===== src/rtl/decode_pkg.sv =====
// Shared opcode, CTRL sub-op and ALU-op constants plus the control-flag bundle
// and the pure decode function used by decode_stage.
package decode_pkg;

  localparam int OPC_W = 6;
  localparam int REG_W = 5;
  localparam int ALU_W = 4;
  localparam int IMM_W = 11;

  localparam logic [OPC_W-1:0] OPC_SHR  = 6'd7;
  localparam logic [OPC_W-1:0] OPC_ADDI = 6'd8;
  localparam logic [OPC_W-1:0] OPC_LT   = 6'd9;
  localparam logic [OPC_W-1:0] OPC_GT   = 6'd10;
  localparam logic [OPC_W-1:0] OPC_CTRL = 6'd13;
  localparam logic [OPC_W-1:0] OPC_MUL  = 6'd14;

  // Loads and stores match on the low five bits; bit 5 selects byte access.
  localparam logic [4:0] OPC_LOAD_LO  = 5'b01011;
  localparam logic [4:0] OPC_STORE_LO = 5'b01100;

  localparam logic [REG_W-1:0] SUB_JMP  = 5'd0;
  localparam logic [REG_W-1:0] SUB_BEQ  = 5'd1;
  localparam logic [REG_W-1:0] SUB_BLT  = 5'd2;
  localparam logic [REG_W-1:0] SUB_BGT  = 5'd3;
  localparam logic [REG_W-1:0] SUB_JALX = 5'd4;

  localparam logic [ALU_W-1:0] ALU_BEQ = 4'd8;
  localparam logic [ALU_W-1:0] ALU_LT  = 4'd9;
  localparam logic [ALU_W-1:0] ALU_GT  = 4'd10;
  localparam logic [ALU_W-1:0] ALU_MUL = 4'd11;

  typedef struct packed {
    logic [ALU_W-1:0] alu_op;
    logic             we;
    logic             ld;
    logic             str;
    logic             byt;
    logic             brn;
    logic             addi;
    logic             mul;
    logic             jmp;
    logic             link_we;
    logic             illegal;
  } ctrl_t;

  function automatic ctrl_t decode_ctrl(input logic [OPC_W-1:0] opc,
                                        input logic [REG_W-1:0] sub);
    ctrl_t c;
    c = '0;
    if (opc <= OPC_SHR) begin
      c.alu_op = opc[ALU_W-1:0];
      c.we     = 1'b1;
    end else begin
      case (opc)
        OPC_ADDI: begin c.we = 1'b1; c.addi = 1'b1; end
        OPC_LT:   begin c.we = 1'b1; c.alu_op = ALU_LT; end
        OPC_GT:   begin c.we = 1'b1; c.alu_op = ALU_GT; end
        OPC_MUL:  begin c.we = 1'b1; c.mul = 1'b1; c.alu_op = ALU_MUL; end
        OPC_CTRL: begin
          c.brn = 1'b1;
          case (sub)
            SUB_JMP:  c.jmp     = 1'b1;
            SUB_BEQ:  c.alu_op  = ALU_BEQ;
            SUB_BLT:  c.alu_op  = ALU_LT;
            SUB_BGT:  c.alu_op  = ALU_GT;
            SUB_JALX: c.link_we = 1'b1;
            default:  begin c.brn = 1'b0; c.illegal = 1'b1; end
          endcase
        end
        default: begin
          if (opc[4:0] == OPC_LOAD_LO) begin
            c.ld  = 1'b1;
            c.we  = 1'b1;
            c.byt = opc[5];
          end else if (opc[4:0] == OPC_STORE_LO) begin
            c.str = 1'b1;
            c.byt = opc[5];
          end else begin
            c.illegal = 1'b1;
          end
        end
      endcase
    end
    return c;
  endfunction

endpackage


===== src/rtl/decode_fifo.sv =====
// DEPTH-entry instruction queue holding {pc, inst}; head is read combinationally.
// Synchronous flush empties it; pointers wrap naturally because DEPTH is a power of two.
module decode_fifo #(
  parameter int XLEN  = 32,
  parameter int DEPTH = 2
) (
  input  logic            clk,
  input  logic            rst_n,
  input  logic            i_flush,
  input  logic            i_push,
  input  logic            i_pop,
  input  logic [XLEN-1:0] i_pc,
  input  logic [XLEN-1:0] i_inst,
  output logic [XLEN-1:0] o_pc,
  output logic [XLEN-1:0] o_inst,
  output logic            o_full,
  output logic            o_empty
);

  localparam int PTR_W = $clog2(DEPTH);

  logic [XLEN-1:0]  r_pc_mem   [DEPTH];
  logic [XLEN-1:0]  r_inst_mem [DEPTH];
  logic [PTR_W-1:0] r_wr_ptr;
  logic [PTR_W-1:0] r_rd_ptr;
  logic [PTR_W:0]   r_count;

  // NOTE: storage has no reset; occupancy alone decides which entries are meaningful.
  always_ff @(posedge clk) begin
    if (i_push) begin
      r_pc_mem[r_wr_ptr]   <= i_pc;
      r_inst_mem[r_wr_ptr] <= i_inst;
    end
  end

  // NOTE: sequential state uses non-blocking assignments so every register samples pre-edge values.
  always_ff @(posedge clk or negedge rst_n) begin
    if (!rst_n) begin
      r_wr_ptr <= '0;
      r_rd_ptr <= '0;
      r_count  <= '0;
    end else if (i_flush) begin
      r_wr_ptr <= '0;
      r_rd_ptr <= '0;
      r_count  <= '0;
    end else begin
      if (i_push) r_wr_ptr <= r_wr_ptr + 1'b1;
      if (i_pop)  r_rd_ptr <= r_rd_ptr + 1'b1;
      case ({i_push, i_pop})
        2'b10:   r_count <= r_count + 1'b1;
        2'b01:   r_count <= r_count - 1'b1;
        default: r_count <= r_count;
      endcase
    end
  end

  assign o_pc    = r_pc_mem[r_rd_ptr];
  assign o_inst  = r_inst_mem[r_rd_ptr];
  assign o_full  = (r_count == (PTR_W+1)'(DEPTH));
  assign o_empty = (r_count == '0);

endmodule


===== src/rtl/decode_stage.sv =====
// Decode stage: queues fetched instructions, decodes the head and registers the
// control bundle behind a valid/ready handshake, with load-use bubble and flush.
module decode_stage
  import decode_pkg::*;
#(
  parameter int XLEN  = 32,
  parameter int DEPTH = 2
) (
  input  logic             clk,
  input  logic             rst_n,
  input  logic             flush,
  input  logic             f_valid,
  output logic             f_ready,
  input  logic [XLEN-1:0]  f_inst,
  input  logic [XLEN-1:0]  f_pc,
  output logic             e_valid,
  input  logic             e_ready,
  output logic [XLEN-1:0]  e_pc,
  output logic [REG_W-1:0] e_ra,
  output logic [REG_W-1:0] e_rb,
  output logic [REG_W-1:0] e_rd,
  output logic [XLEN-1:0]  e_imm,
  output logic [ALU_W-1:0] e_alu_op,
  output logic             e_we,
  output logic             e_ld,
  output logic             e_str,
  output logic             e_byt,
  output logic             e_brn,
  output logic             e_addi,
  output logic             e_mul,
  output logic             e_jmp,
  output logic             e_link_we,
  output logic             e_illegal
);

  logic             w_full;
  logic             w_empty;
  logic             w_push;
  logic             w_pop;
  logic             w_adv;
  logic             w_hazard;
  logic [XLEN-1:0]  w_head_pc;
  logic [XLEN-1:0]  w_head_inst;
  logic [REG_W-1:0] w_head_ra;
  logic [REG_W-1:0] w_head_rb;
  logic [REG_W-1:0] w_head_rd;
  logic [XLEN-1:0]  w_head_imm;
  ctrl_t            w_ctrl;

  logic             r_valid;
  logic [XLEN-1:0]  r_pc;
  logic [REG_W-1:0] r_ra;
  logic [REG_W-1:0] r_rb;
  logic [REG_W-1:0] r_rd;
  logic [XLEN-1:0]  r_imm;
  ctrl_t            r_ctrl;

  decode_fifo #(
    .XLEN  (XLEN),
    .DEPTH (DEPTH)
  ) u_fifo (
    .clk     (clk),
    .rst_n   (rst_n),
    .i_flush (flush),
    .i_push  (w_push),
    .i_pop   (w_pop),
    .i_pc    (f_pc),
    .i_inst  (f_inst),
    .o_pc    (w_head_pc),
    .o_inst  (w_head_inst),
    .o_full  (w_full),
    .o_empty (w_empty)
  );

  assign w_head_ra  = w_head_inst[25:21];
  assign w_head_rb  = w_head_inst[20:16];
  assign w_head_rd  = w_head_inst[15:11];
  assign w_head_imm = {{(XLEN-IMM_W){w_head_inst[IMM_W-1]}}, w_head_inst[IMM_W-1:0]};
  assign w_ctrl     = decode_ctrl(w_head_inst[31:26], w_head_rd);

  // A load still sitting in the output register cannot feed the head this cycle.
  assign w_hazard = r_valid && r_ctrl.ld && (r_rd != '0) &&
                    ((w_head_ra == r_rd) || (w_head_rb == r_rd));

  assign f_ready = !w_full;
  assign w_push  = f_valid && !w_full && !flush;
  assign w_adv   = !r_valid || e_ready;
  assign w_pop   = w_adv && !w_empty && !w_hazard && !flush;

  // Bubbles only drop valid; the payload is left as-is since nothing reads it then.
  always_ff @(posedge clk or negedge rst_n) begin
    if (!rst_n) begin
      r_valid <= 1'b0;
      r_pc    <= '0;
      r_ra    <= '0;
      r_rb    <= '0;
      r_rd    <= '0;
      r_imm   <= '0;
      r_ctrl  <= '0;
    end else if (flush) begin
      r_valid <= 1'b0;
    end else if (w_adv) begin
      r_valid <= w_pop;
      if (w_pop) begin
        r_pc   <= w_head_pc;
        r_ra   <= w_head_ra;
        r_rb   <= w_head_rb;
        r_rd   <= w_head_rd;
        r_imm  <= w_head_imm;
        r_ctrl <= w_ctrl;
      end
    end
  end

  assign e_valid   = r_valid;
  assign e_pc      = r_pc;
  assign e_ra      = r_ra;
  assign e_rb      = r_rb;
  assign e_rd      = r_rd;
  assign e_imm     = r_imm;
  assign e_alu_op  = r_ctrl.alu_op;
  assign e_we      = r_ctrl.we;
  assign e_ld      = r_ctrl.ld;
  assign e_str     = r_ctrl.str;
  assign e_byt     = r_ctrl.byt;
  assign e_brn     = r_ctrl.brn;
  assign e_addi    = r_ctrl.addi;
  assign e_mul     = r_ctrl.mul;
  assign e_jmp     = r_ctrl.jmp;
  assign e_link_we = r_ctrl.link_we;
  assign e_illegal = r_ctrl.illegal;

endmodule


===== config.mk =====
export PLATFORM = asap7
export DESIGN_NAME = decode_stage
export DESIGN_NICKNAME = d
export VERILOG_FILES = /design/src/rtl/decode_pkg.sv /design/src/rtl/decode_fifo.sv /design/src/rtl/decode_stage.sv
export SDC_FILE = /design/constraint.sdc
export NUM_CORES = 1
export LEC_CHECK = 0
export BUFFER_PORTS_ARGS = -buffer_cell BUFx2_ASAP7_75t_R
export CORE_MARGIN = 0.75
export CORE_UTILIZATION = 45
export CORNER = TC
export CTS_CLUSTER_SIZE = 8
export DETAILED_ROUTE_END_ITERATION = 8
export GPL_TIMING_DRIVEN = 0
export PLACE_DENSITY = 0.64
export SLEW_MARGIN = 30
export SYNTH_ARGS = -nofsm -noshare
export SYNTH_HDL_FRONTEND = slang
export SYNTH_SLANG_ARGS = --single-unit

===== constraint.sdc =====
# times in ps, capacitances in fF
create_clock -name clk -period 390 [get_ports clk]
set_input_delay 19.5 -clock clk [delete_from_list [all_inputs] [get_ports clk]]
set_output_delay 19.5 -clock clk [all_outputs]
set_load 0.5 [all_outputs]

==> impl_metrics.json, run 1 <==
{
  "yosysWarnings": 1,
  "period_share_pct": 97.2,
  "start_util_pct": 45.5,
  "worstMarginPinSlew_ps": 129,
  "die_area_um2": 348,
  "finalCriticalPeriod_ps": 379,
  "place.gp.congestion": 0.556,
  "leakage_nw": 143,
  "yosysSeqAreaShare_pct": 50.2,
  "cp.depth": 11,
  "crit_chain": "BUFx3, AND2x2, AO21x1, XNOR2x2, AND4x1, AO221x1, BUFx6f, BUFx12f, BUFx12f, AOI21x1, AOI21x1",
  "ys_ff_latch": 205,
  "hpwl_mm": 2.12,
  "io-pin-count": 164,
  "drt-pass1-iter-count": 4,
  "clockBufferDepth": 3,
  "power_density_mw_per_mm2": 16500,
  "cts_buffers": 29,
  "cts.sinks": 205,
  "grt_overflow": 0,
  "cts_tree": "built",
  "r2r_slack_ps": 11,
  "cpMaxStageDelayCell": "DFFASRHQNx1",
  "antenna_left": 0,
  "finClkSkew_ps": 8.56,
  "insertion_delay_ps": 101,
  "finalHoldViolations": 0,
  "die_w_um": 18.7,
  "r2r_cells": 11,
  "syn_inst": 939,
  "area_growth_pct": 39.4,
  "critical_path_class": "reg2reg",
  "synth_area_um2": 132,
  "cp_top_family": "buffers and inverters",
  "coreArea_um2": 291,
  "grt_max_degree": 39,
  "first_iter_violations": 119,
  "fill_cells": 1568,
  "crit_fanout": 10,
  "endpoint": "e_jmp$_DFFE_PN0P_",
  "drc": 0,
  "crit_path_start": "u_fifo.r_rd_ptr$_DFFE_PN0P_",
  "grt_usage_pct": 11.0,
  "cpPeakStageDelay_ps": 78,
  "vias_per_cell": 6.35,
  "outcome": "finished, final reports clean",
  "fin_tns_setup_ps": 0,
  "syn_avg_cell_area_um2": 0.141,
  "portBuffers": 163,
  "holdWs_ps": 7.88,
  "cp.buffers_inverters": 4,
  "drv_cap": 0,
  "synth_cell_types": 28,
  "cp-end-kind": "register",
  "wirelength_mm": 3.26,
  "ys_top_cells_by_area": "DFFHQNx1 (28%), DFFASRHQNx1 (22%), AO21x1 (13%)",
  "cts.clk_slew.worst_paths_ps": 15,
  "relSlewSlack_pct": 59.6,
  "die_y_um": 18.7,
  "reg2reg_from": "u_fifo.r_rd_ptr$_DFFE_PN0P_",
  "worstPathArrival_ps": 459,
  "timing.fmax_mhz": 2640,
  "num_vias": 10800,
  "grt_pass1_wl_mm": 4.93,
  "grt_pass1_vias": 9961,
  "rr_endpoint": "e_jmp$_DFFE_PN0P_",
  "n_antenna_cell": 0,
  "final_nets": 1620,
  "synth_top_area_share_pct": 28.2,
  "hp-class": "in2reg",
  "clock-root-buffer": "BUFx4",
  "worstSetupStartpointType": "register",
  "slew_violations": 0,
  "ir_drop_mv": 5.91,
  "rsz0062_at_grt": "no",
  "avgRoutedWirePerCell_um": 1.92,
  "critPathRequiredTime_ps": 470,
  "htree_num_levels": 1,
  "drive_gt1_share_pct": 46.9,
  "row_count": 63,
  "synth_top_cell_by_area": "DFFHQNx1",
  "setup_viol": 0
}
==> synth_stat cells (all sizes together) <==
master       n
TIEHI        1
OR3          7
BUF         82
OAI21       14
AND5         2
NAND2       35
OR2          3
AO21       197
NAND3        2
AO22         1
AO221        2
NOR2       136
AND2        70
AND3         9
DFFASRHQN   77
AOI211      44
XNOR2       11
OA21        12
DFFHQN     128
AOI21       10
AO32         4
OR4          3
INV         81
AND4         8
==> metrics by stage <==
step | total power, mW | util, % | worst slack (ps) | cell area (µm²) | std cells
after floorplan | 2.08 | - | 35.9 | 136 | 1015
after global placement | 2.36 | 52.0 | 1.18 | 151 | 1304
after detailed placement | 2.37 | 52.2 | 0.969 | 152 | 1306
after CTS | 3.00 | 61.4 | 0.893 | 179 | 1630
after global routing | 3.15 | 63.4 | 0.432 | 185 | 1698
final | 3.04 | 63.4 | 11.0 | 185 | 1698
==> per-layer routing <==
layer	GRT usage (%)	wire [µm]	vias up
M7	0	0	-
M6	0	0	0
M5	2.04	80	0
M4	2.18	279	114
M3	23.6	1640	597
M2	25.7	1260	5864
M1	-	-	4206
==> flip-flops by register name, indices dropped and copies added, names as in the netlist, 2 cells and up <==
name	count
e_alu_op	4
e_imm	11
e_pc	32
e_ra	5
e_rb	5
e_rd	5
u_fifo.r_count	2
u_fifo.r_inst_mem	64
u_fifo.r_pc_mem	64
==> where the power goes <==
part	switching [mW]	internal (mW)
Combinational	0.569	0.724
Clock	0.227	0.302
Sequential	0.169	1.05
Total	0.965	2.08
==> worst reg2reg max path, stage by stage (launching register included) <==
cell and delay [ps]:
DFFASRHQNx1 78, BUFx3 34, AND2x2 23, AO21x1 29, XNOR2x2 32, AND4x1 30, AO221x1 28, BUFx6f 23
BUFx12f 25, BUFx12f 26, AOI21x1 18, AOI21x1 15
==> area by class of cell <==
cell class                 instances  area (µm²)  area share (%)
buffer                            82        7.03            3.80
clock buffer                      51        6.59            3.57
clock inverter                     1       0.117          0.0632
inverter                          81        3.57            1.93
multi-input combinational        570        56.2            30.4
sequential                       205        66.5            36.0
tap                              126        3.67            1.99
tie                               77        3.37            1.82
timing repair buffer             505        37.6            20.4
==> cell families (layout without fill, tap and decap cells) <==
kind of cell              Yosys count  in the layout  share of synthesized area (%)
AOI/OAI and AO/OA                 284            284                           22.5
DFF                               205            205                           50.2
and+or+nand+nor                   275            275                           18.4
other                               1             77                         0.0330
xor gates and xnor gates           11             11                           1.33
buffers and inverters             163            720                           7.45
==> placed cells by master, fill, tap and decap left out, types with 2 or more instances in the layout <==
cell type    netlist  final
NOR2x1           136    136
DFFASRHQNx1       77     77
BUFx4              0      4
AO21x1           197    196
BUFx6f             2      6
AO221x1            2      2
BUFx4f             1      6
AND2x2            70     70
OA21x2            12     12
AO32x1             4      4
BUFx12f            0      2
AND3x1             9      9
BUFx2             69    582
BUFx8              0     26
TIEHIx1            1     77
NAND2x1           35     35
AND4x1             8      8
OR4x1              3      3
XNOR2x2           11     11
AOI21x1           10     10
INVx1             80     80
NAND3x1            2      2
AOI211x1          44     44
OR2x2              3      3
OR3x1              7      7
DFFHQNx1         128    128
OAI21x1           14     14
BUFx3             10      9
==> worst min-delay path by stage <==
stage	to	start	cells after the start	slack, ps
2_1_floorplan	e_addi$_DFFE_PN0P_	rst_n	0	-2
3_3_place_gp	u_fifo.r_pc_mem[0][10]$_DFFE_PP_	f_pc[10]	2	46
3_5_place_dp	e_pc[5]$_DFFE_PN0P_	rst_n	1	30
4_1_cts	u_fifo.r_inst_mem[1][26]$_DFFE_PP_	f_inst[26]	2	-59
5_1_grt	u_fifo.r_inst_mem[0][5]$_DFFE_PP_	f_inst[5]	6	3
6_report	u_fifo.r_pc_mem[0][25]$_DFFE_PP_	f_pc[25]	6	8
==> repair_timing <==
item,in CTS,in global routing
resized for setup,0,26
setup endpoints to repair,0,74
hold buffers,272,65
setup buffers,0,2
hold endpoints to repair,210,37
No activity file was read; power rests on OpenSTA's default activity.
==> run 2, diff against run 1 <==
REMOVE_ABC_BUFFERS = 1   (was not set)
==> impl_metrics.json, run 2 (synthesized netlist as in run 1, its figures left out) <==
{
  "drc": 0,
  "clockBufferDepth": 3,
  "critPathRequiredTime_ps": 471,
  "place.gp.congestion": 0.525,
  "grt_pass1_vias": 9786,
  "area_growth_pct": 46.2,
  "power_density_mw_per_mm2": 16300,
  "worstSetupStartpointType": "register",
  "crit_fanout": 8,
  "slew_violations": 0,
  "vias_per_cell": 6.14,
  "violations": "setup timing",
  "num_vias": 10500,
  "antenna_left": 0,
  "outcome": "complete, but fails checks",
  "cts.clk_slew.worst_paths_ps": 15,
  "setup_viol": 71,
  "layout_common_cells": "BUFx2 (519), AO21x1 (194), NOR2x1 (136)",
  "design_area_um2": 194,
  "holdPathStages": 6,
  "r2r_slack_ps": -19,
  "grt_pass1_wl_mm": 4.58,
  "hpwl_mm": 1.70,
  "period_share_pct": 105,
  "die_area_um2": 348,
  "coreArea_um2": 291,
  "worstMarginPinSlew_ps": 136,
  "timing.fmax_mhz": 2440,
  "finalHoldViolations": 0,
  "start_util_pct": 45.5,
  "r2r_cells": 14,
  "cts.sinks": 205,
  "portBuffers": 163,
  "setup_ws_ps": -19.2,
  "grt_usage_pct": 9.96,
  "grt_overflow": 0,
  "grt_max_degree": 36,
  "fill_cells": 1485,
  "fin_cells": 1714,
  "wirelength_mm": 2.99,
  "first_iter_violations": 197,
  "drt-pass1-iter-count": 4,
  "critical_path_class": "reg2reg",
  "finClkSkew_ps": 7.66,
  "drive_gt1_share_pct": 48.5,
  "dp_cells": 1271,
  "clock-root-buffer": "BUFx4",
  "leakage_nw": 165,
  "io-pin-count": 164,
  "cp-end-kind": "register",
  "finalCriticalPeriod_ps": 409,
  "rr_endpoint": "e_imm[4]$_DFFE_PN0P_",
  "worstPathArrival_ps": 490,
  "worstHoldStart": "f_inst[31]",
  "holdWs_ps": 10.4,
  "relSlewSlack_pct": 57.6,
  "cts_buffers": 29,
  "insertion_delay_ps": 100,
  "n_antenna_cell": 0,
  "hp-class": "in2reg",
  "die_y_um": 18.7,
  "ir_drop_mv": 6.14,
  "drv_cap": 0,
  "rsz0062_at_grt": "yes",
  "finalPower_mw": 3.15,
  "reg2reg_from": "u_fifo.r_rd_ptr$_DFFE_PN0P_",
  "htree_num_levels": 1,
  "cts_tree": "built",
  "row_count": 63,
  "layout_commonest_cell": "BUFx2",
  "die_w_um": 18.7,
  "hold_path_end": "u_fifo.r_inst_mem[0][31]$_DFFE_PP_",
  "placed_area_um2": 154,
  "final_nets": 1634,
  "avgRoutedWirePerCell_um": 1.74
}
run 2: critical path, cell delays in order (launching register included):
cell and delay [ps]:
DFFASRHQNx1 65, BUFx6f 25, BUFx12f 20, BUFx12f 20, AND2x4 17, AO21x2 28
XNOR2x2 27, AND4x1 16, AO221x2 45, BUFx6f 23, BUFx12f 18, BUFx12f 20
BUFx12f 20, AOI211x1 14, AO21x1 18
run 2: how the worst max path moves through the flow:
stage                     slack [ps]                         from                 endpoint
after floorplan                 -811  u_fifo.r_rd_ptr$_DFFE_PN0P_  e_alu_op[0]$_DFFE_PN0P_
after global routing             -31  u_fifo.r_rd_ptr$_DFFE_PN0P_     e_imm[4]$_DFFE_PN0P_
after detailed placement        -150  u_fifo.r_rd_ptr$_DFFE_PN0P_    e_imm[10]$_DFFE_PN0P_
final                            -19  u_fifo.r_rd_ptr$_DFFE_PN0P_     e_imm[4]$_DFFE_PN0P_
after global placement         -1158  u_fifo.r_rd_ptr$_DFFE_PN0P_     e_imm[6]$_DFFE_PN0P_
after CTS                        -15  u_fifo.r_rd_ptr$_DFFE_PN0P_     e_imm[8]$_DFFE_PN0P_
run 2: power by group:
group          switching [mW]  internal [mW]  total, mW
clock network           0.224          0.306      0.530
logic                   0.583          0.818       1.40
registers               0.169           1.05       1.22
total                   0.977           2.18       3.15
run 2: timing repair:
action / CTS / global route
setup buffers: 24 / 18
setup endpoints to repair: 87 / 88
pin swaps: 40 / 20
endpoints found under the hold margin: 210 / 41
cloned: 9 / 5
hold buffers: 273 / 61
gates resized for setup: 35 / 32
run 2: per-stage QoR:
step	setup TNS, ps	util (%)	worst slack (ps)
after detailed placement	-6824	52.8	-150
after floorplan	-94822	-	-811
after global routing	-1379	66.5	-30.9
after CTS	-353	63.6	-14.7
after global placement	-136810	49.8	-1158
final	-660	66.5	-19.2
run 2: layout make-up:
cell class / instances / area [µm²] / area share, %
flip-flops and latches: 205 / 66.5 / 34.3
multi-input cells: 570 / 56.9 / 29.4
repair buffers: 599 / 52.5 / 27.1
clock buffers: 53 / 6.74 / 3.48
inverters: 81 / 3.69 / 1.90
well taps: 126 / 3.67 / 1.90
tie cells: 77 / 3.37 / 1.74
repair inverters: 2 / 0.175 / 0.0903
clock inverters: 1 / 0.0729 / 0.0376
run 2: metal layers:
layer	global-route usage [%]	vias to the layer above	routed length (µm)
M7	0	-	0
M6	0	0	0
M5	2.07	0	86
M4	3.27	110	281
M3	20.3	513	1460
M2	23.2	5661	1160
M1	-	4236	-
==> run 3, diff against run 2 <==
ABC_AREA = 1   (was not set)
==> impl_metrics.json, run 3 <==
{
  "leakage_nw": 164,
  "hpwl_mm": 1.80,
  "coreArea_um2": 300,
  "critPathRequiredTime_ps": 464,
  "place.gp.congestion": 0.530,
  "portBuffers": 163,
  "syn_avg_cell_area_um2": 0.134,
  "grt_pass1_vias": 10000,
  "insertion_delay_ps": 99,
  "holdWs_ps": 1.44,
  "synth-main-ff-cell": "DFFHQNx1",
  "grt_usage_pct": 9.74,
  "first_iter_violations": 141,
  "relSlewSlack_pct": 52.9,
  "crit_fanout": 8,
  "num_vias": 10600,
  "grt_overflow": 0,
  "rr_endpoint": "e_rb[0]$_DFFE_PN0P_",
  "finClkSkew_ps": 7.69,
  "row_count": 64,
  "yosysWarnings": 1,
  "period_share_pct": 98.8,
  "reg2reg_from": "u_fifo.r_rd_ptr$_DFFE_PN0P_",
  "finalCriticalPeriod_ps": 385,
  "power_density_mw_per_mm2": 18700,
  "final_nets": 1700,
  "n_antenna_cell": 0,
  "cp-end-kind": "register",
  "synth_most_common_cell": "AO21x1",
  "synth_cell_types": 28,
  "busiest_layer": "M2",
  "rsz0062_at_grt": "yes",
  "synth_top_cell_by_area": "DFFHQNx1",
  "worstMarginPinSlew_ps": 151,
  "ir_drop_mv": 4.07,
  "start_util_pct": 45.4,
  "pre_cts_ws_ps": -240,
  "outcome": "finished, final reports clean",
  "cpPeakStageDelay_ps": 69,
  "crit_path_frequent_cell": "BUFx6f",
  "crit_chain": "BUFx6f, BUFx12f, INVx13, NOR2x2, OAI21x1, NAND2x1, NAND3x1, NOR2x1, OAI21x1, NAND2x2, BUFx6f, BUFx6f, BUFx6f, OR3x1, OAI21x1",
  "synthTopCellsByCount": "AO21x1 (192), NOR2x1 (170), DFFHQNx1 (128), INVx1 (93)",
  "avgRoutedWirePerCell_um": 1.67,
  "clock-root-buffer": "BUFx4",
  "cts.sinks": 205,
  "r2r_cells": 15,
  "vias_per_cell": 5.94,
  "cts_buffers": 29,
  "setup_ws_ps": 4.80,
  "syn_inst": 1013,
  "slew_violations": 0,
  "critical_path_class": "reg2reg",
  "drive_gt1_share_pct": 46.1,
  "htree_num_levels": 1,
  "cp.buffers_inverters": 6,
  "setup_viol": 0,
  "layout_commonest_cell": "BUFx2",
  "finalHoldViolations": 0,
  "ys_ff_latch": 205,
  "worstPathArrival_ps": 459,
  "grt_max_degree": 33,
  "synth_top_area_share_pct": 27.4,
  "io-pin-count": 164,
  "wirelength_mm": 2.97,
  "yosysSeqAreaShare_pct": 48.9,
  "drt-pass1-iter-count": 3,
  "cp_top_family": "buffers and inverters",
  "drv_cap": 0,
  "clockBufferDepth": 3,
  "r2r_slack_ps": 5,
  "grt_use_m3_pct": 19.9,
  "grt_pass1_wl_mm": 4.66,
  "area_growth_pct": 44.4,
  "cts.clk_slew.worst_paths_ps": 15,
  "hp-class": "in2async",
  "die_y_um": 18.9,
  "die_area_um2": 357,
  "layout_common_cells": "BUFx2 (517), AO21x1 (191), NOR2x1 (165)",
  "timing.fmax_mhz": 2600,
  "gr-usage-m2_pct": 22.7,
  "ys_async_sr_fraction_pct": 37.6,
  "cts_tree": "built",
  "worstSetupStartpointType": "register",
  "ys_top_cells_by_area": "DFFHQNx1 (27%), DFFASRHQNx1 (21%), AO21x1 (12%)",
  "antenna_left": 0,
  "synth_area_um2": 136,
  "die_w_um": 18.9,
  "drc": 0,
  "cpMaxStageDelayCell": "DFFASRHQNx1",
  "grt_use_m4_pct": 2.90
}
==> run 3: cell count changes after synthesis, sizes merged, moves of 7 or more <==
| cell | previous run | this run |
|---|---|---|
| NAND2 | 35 | 63 |
| AOI211 | 44 | 0 |
| XNOR2 | 11 | 0 |
| OA21 | 12 | 5 |
| AND3 | 9 | 18 |
| OAI21 | 14 | 77 |
| NOR2 | 136 | 170 |
| INV | 81 | 95 |
==> run 3: cell families (layout without fill, tap and decap cells) <==
logic type                after synthesis  count (layout)  synth area share [%]
AOI/OAI and AO/OA                     286             286                  20.4
buffers and inverters                 174             735                  7.63
DFF                                   205             205                  48.9
and+or+nand+nor                       345             345                  22.8
other                                   1              77                0.0322
xor gates and xnor gates                2               2                 0.236
==> run 3: stage by stage <==
step	cell area [µm²]	util (%)	setup TNS (ps)	power, mW	instances
global route	196	65.6	-179	3.81	1778
global placement	149	49.7	-113647	2.73	1301
finish	196	65.6	0	3.67	1778
detailed placement	157	52.3	-14272	2.82	1349
floorplan	133	-	-74882	2.48	1010
CTS	189	63.0	0	3.56	1710
==> run 3: routing by layer <==
layer | wire [µm] | vias up
M1 | - | 4373
M2 | 1190 | 5641
M3 | 1450 | 438
M4 | 255 | 109
M5 | 79 | 0
M6 | 0 | 0
M7 | 0 | -
==> run 3: cell type report <==
type | count | area, µm²
Clock buffer | 50 | 6.52
Multi-Input combinational cell | 633 | 61.2
Tap cell | 128 | 3.73
Sequential cell | 205 | 66.5
Tie cell | 77 | 3.37
Timing Repair inverter | 3 | 0.379
Inverter | 95 | 4.42
Fill cell | 1559 | 103
Timing Repair Buffer | 587 | 50.3
==> run 3: worst max path at each step <==
stage | endpoint | startpoint | cells past startpoint
3_3_place_gp | e_alu_op[1]$_DFFE_PN0P_ | u_fifo.r_rd_ptr$_DFFE_PN0P_ | 11
4_1_cts | e_pc[14]$_DFFE_PN0P_ | u_fifo.r_rd_ptr$_DFFE_PN0P_ | 16
3_5_place_dp | e_pc[24]$_DFFE_PN0P_ | u_fifo.r_rd_ptr$_DFFE_PN0P_ | 17
5_1_grt | e_rb[0]$_DFFE_PN0P_ | u_fifo.r_rd_ptr$_DFFE_PN0P_ | 15
2_1_floorplan | e_alu_op[1]$_DFFE_PN0P_ | u_fifo.r_rd_ptr$_DFFE_PN0P_ | 11
6_report | e_rb[0]$_DFFE_PN0P_ | u_fifo.r_rd_ptr$_DFFE_PN0P_ | 15
==> run 3: worst reg2reg max path: stages, from the launching register on <==
cell	delay [ps]
DFFASRHQNx1	69
BUFx6f	30
BUFx12f	23
INVx13	13
NOR2x2	15
OAI21x1	15
NAND2x1	12
NAND3x1	20
NOR2x1	17
OAI21x1	24
NAND2x2	16
BUFx6f	21
BUFx6f	19
BUFx6f	21
OR3x1	35
OAI21x1	10
==> run 3: where the power goes <==
group          internal (mW)  switching (mW)  leakage [nW]
Combinational           1.01           0.846           113
Clock                  0.298           0.221          8.24
Sequential              1.11           0.189          42.3
==> run 3: what timing repair did <==
item,4_1_cts,5_1_grt
hold endpoints to repair,210,25
pin swaps,3,25
hold buffers,286,49
resized for setup,42,44
setup endpoints to repair,76,50
cloned,4,4
setup buffers,23,16
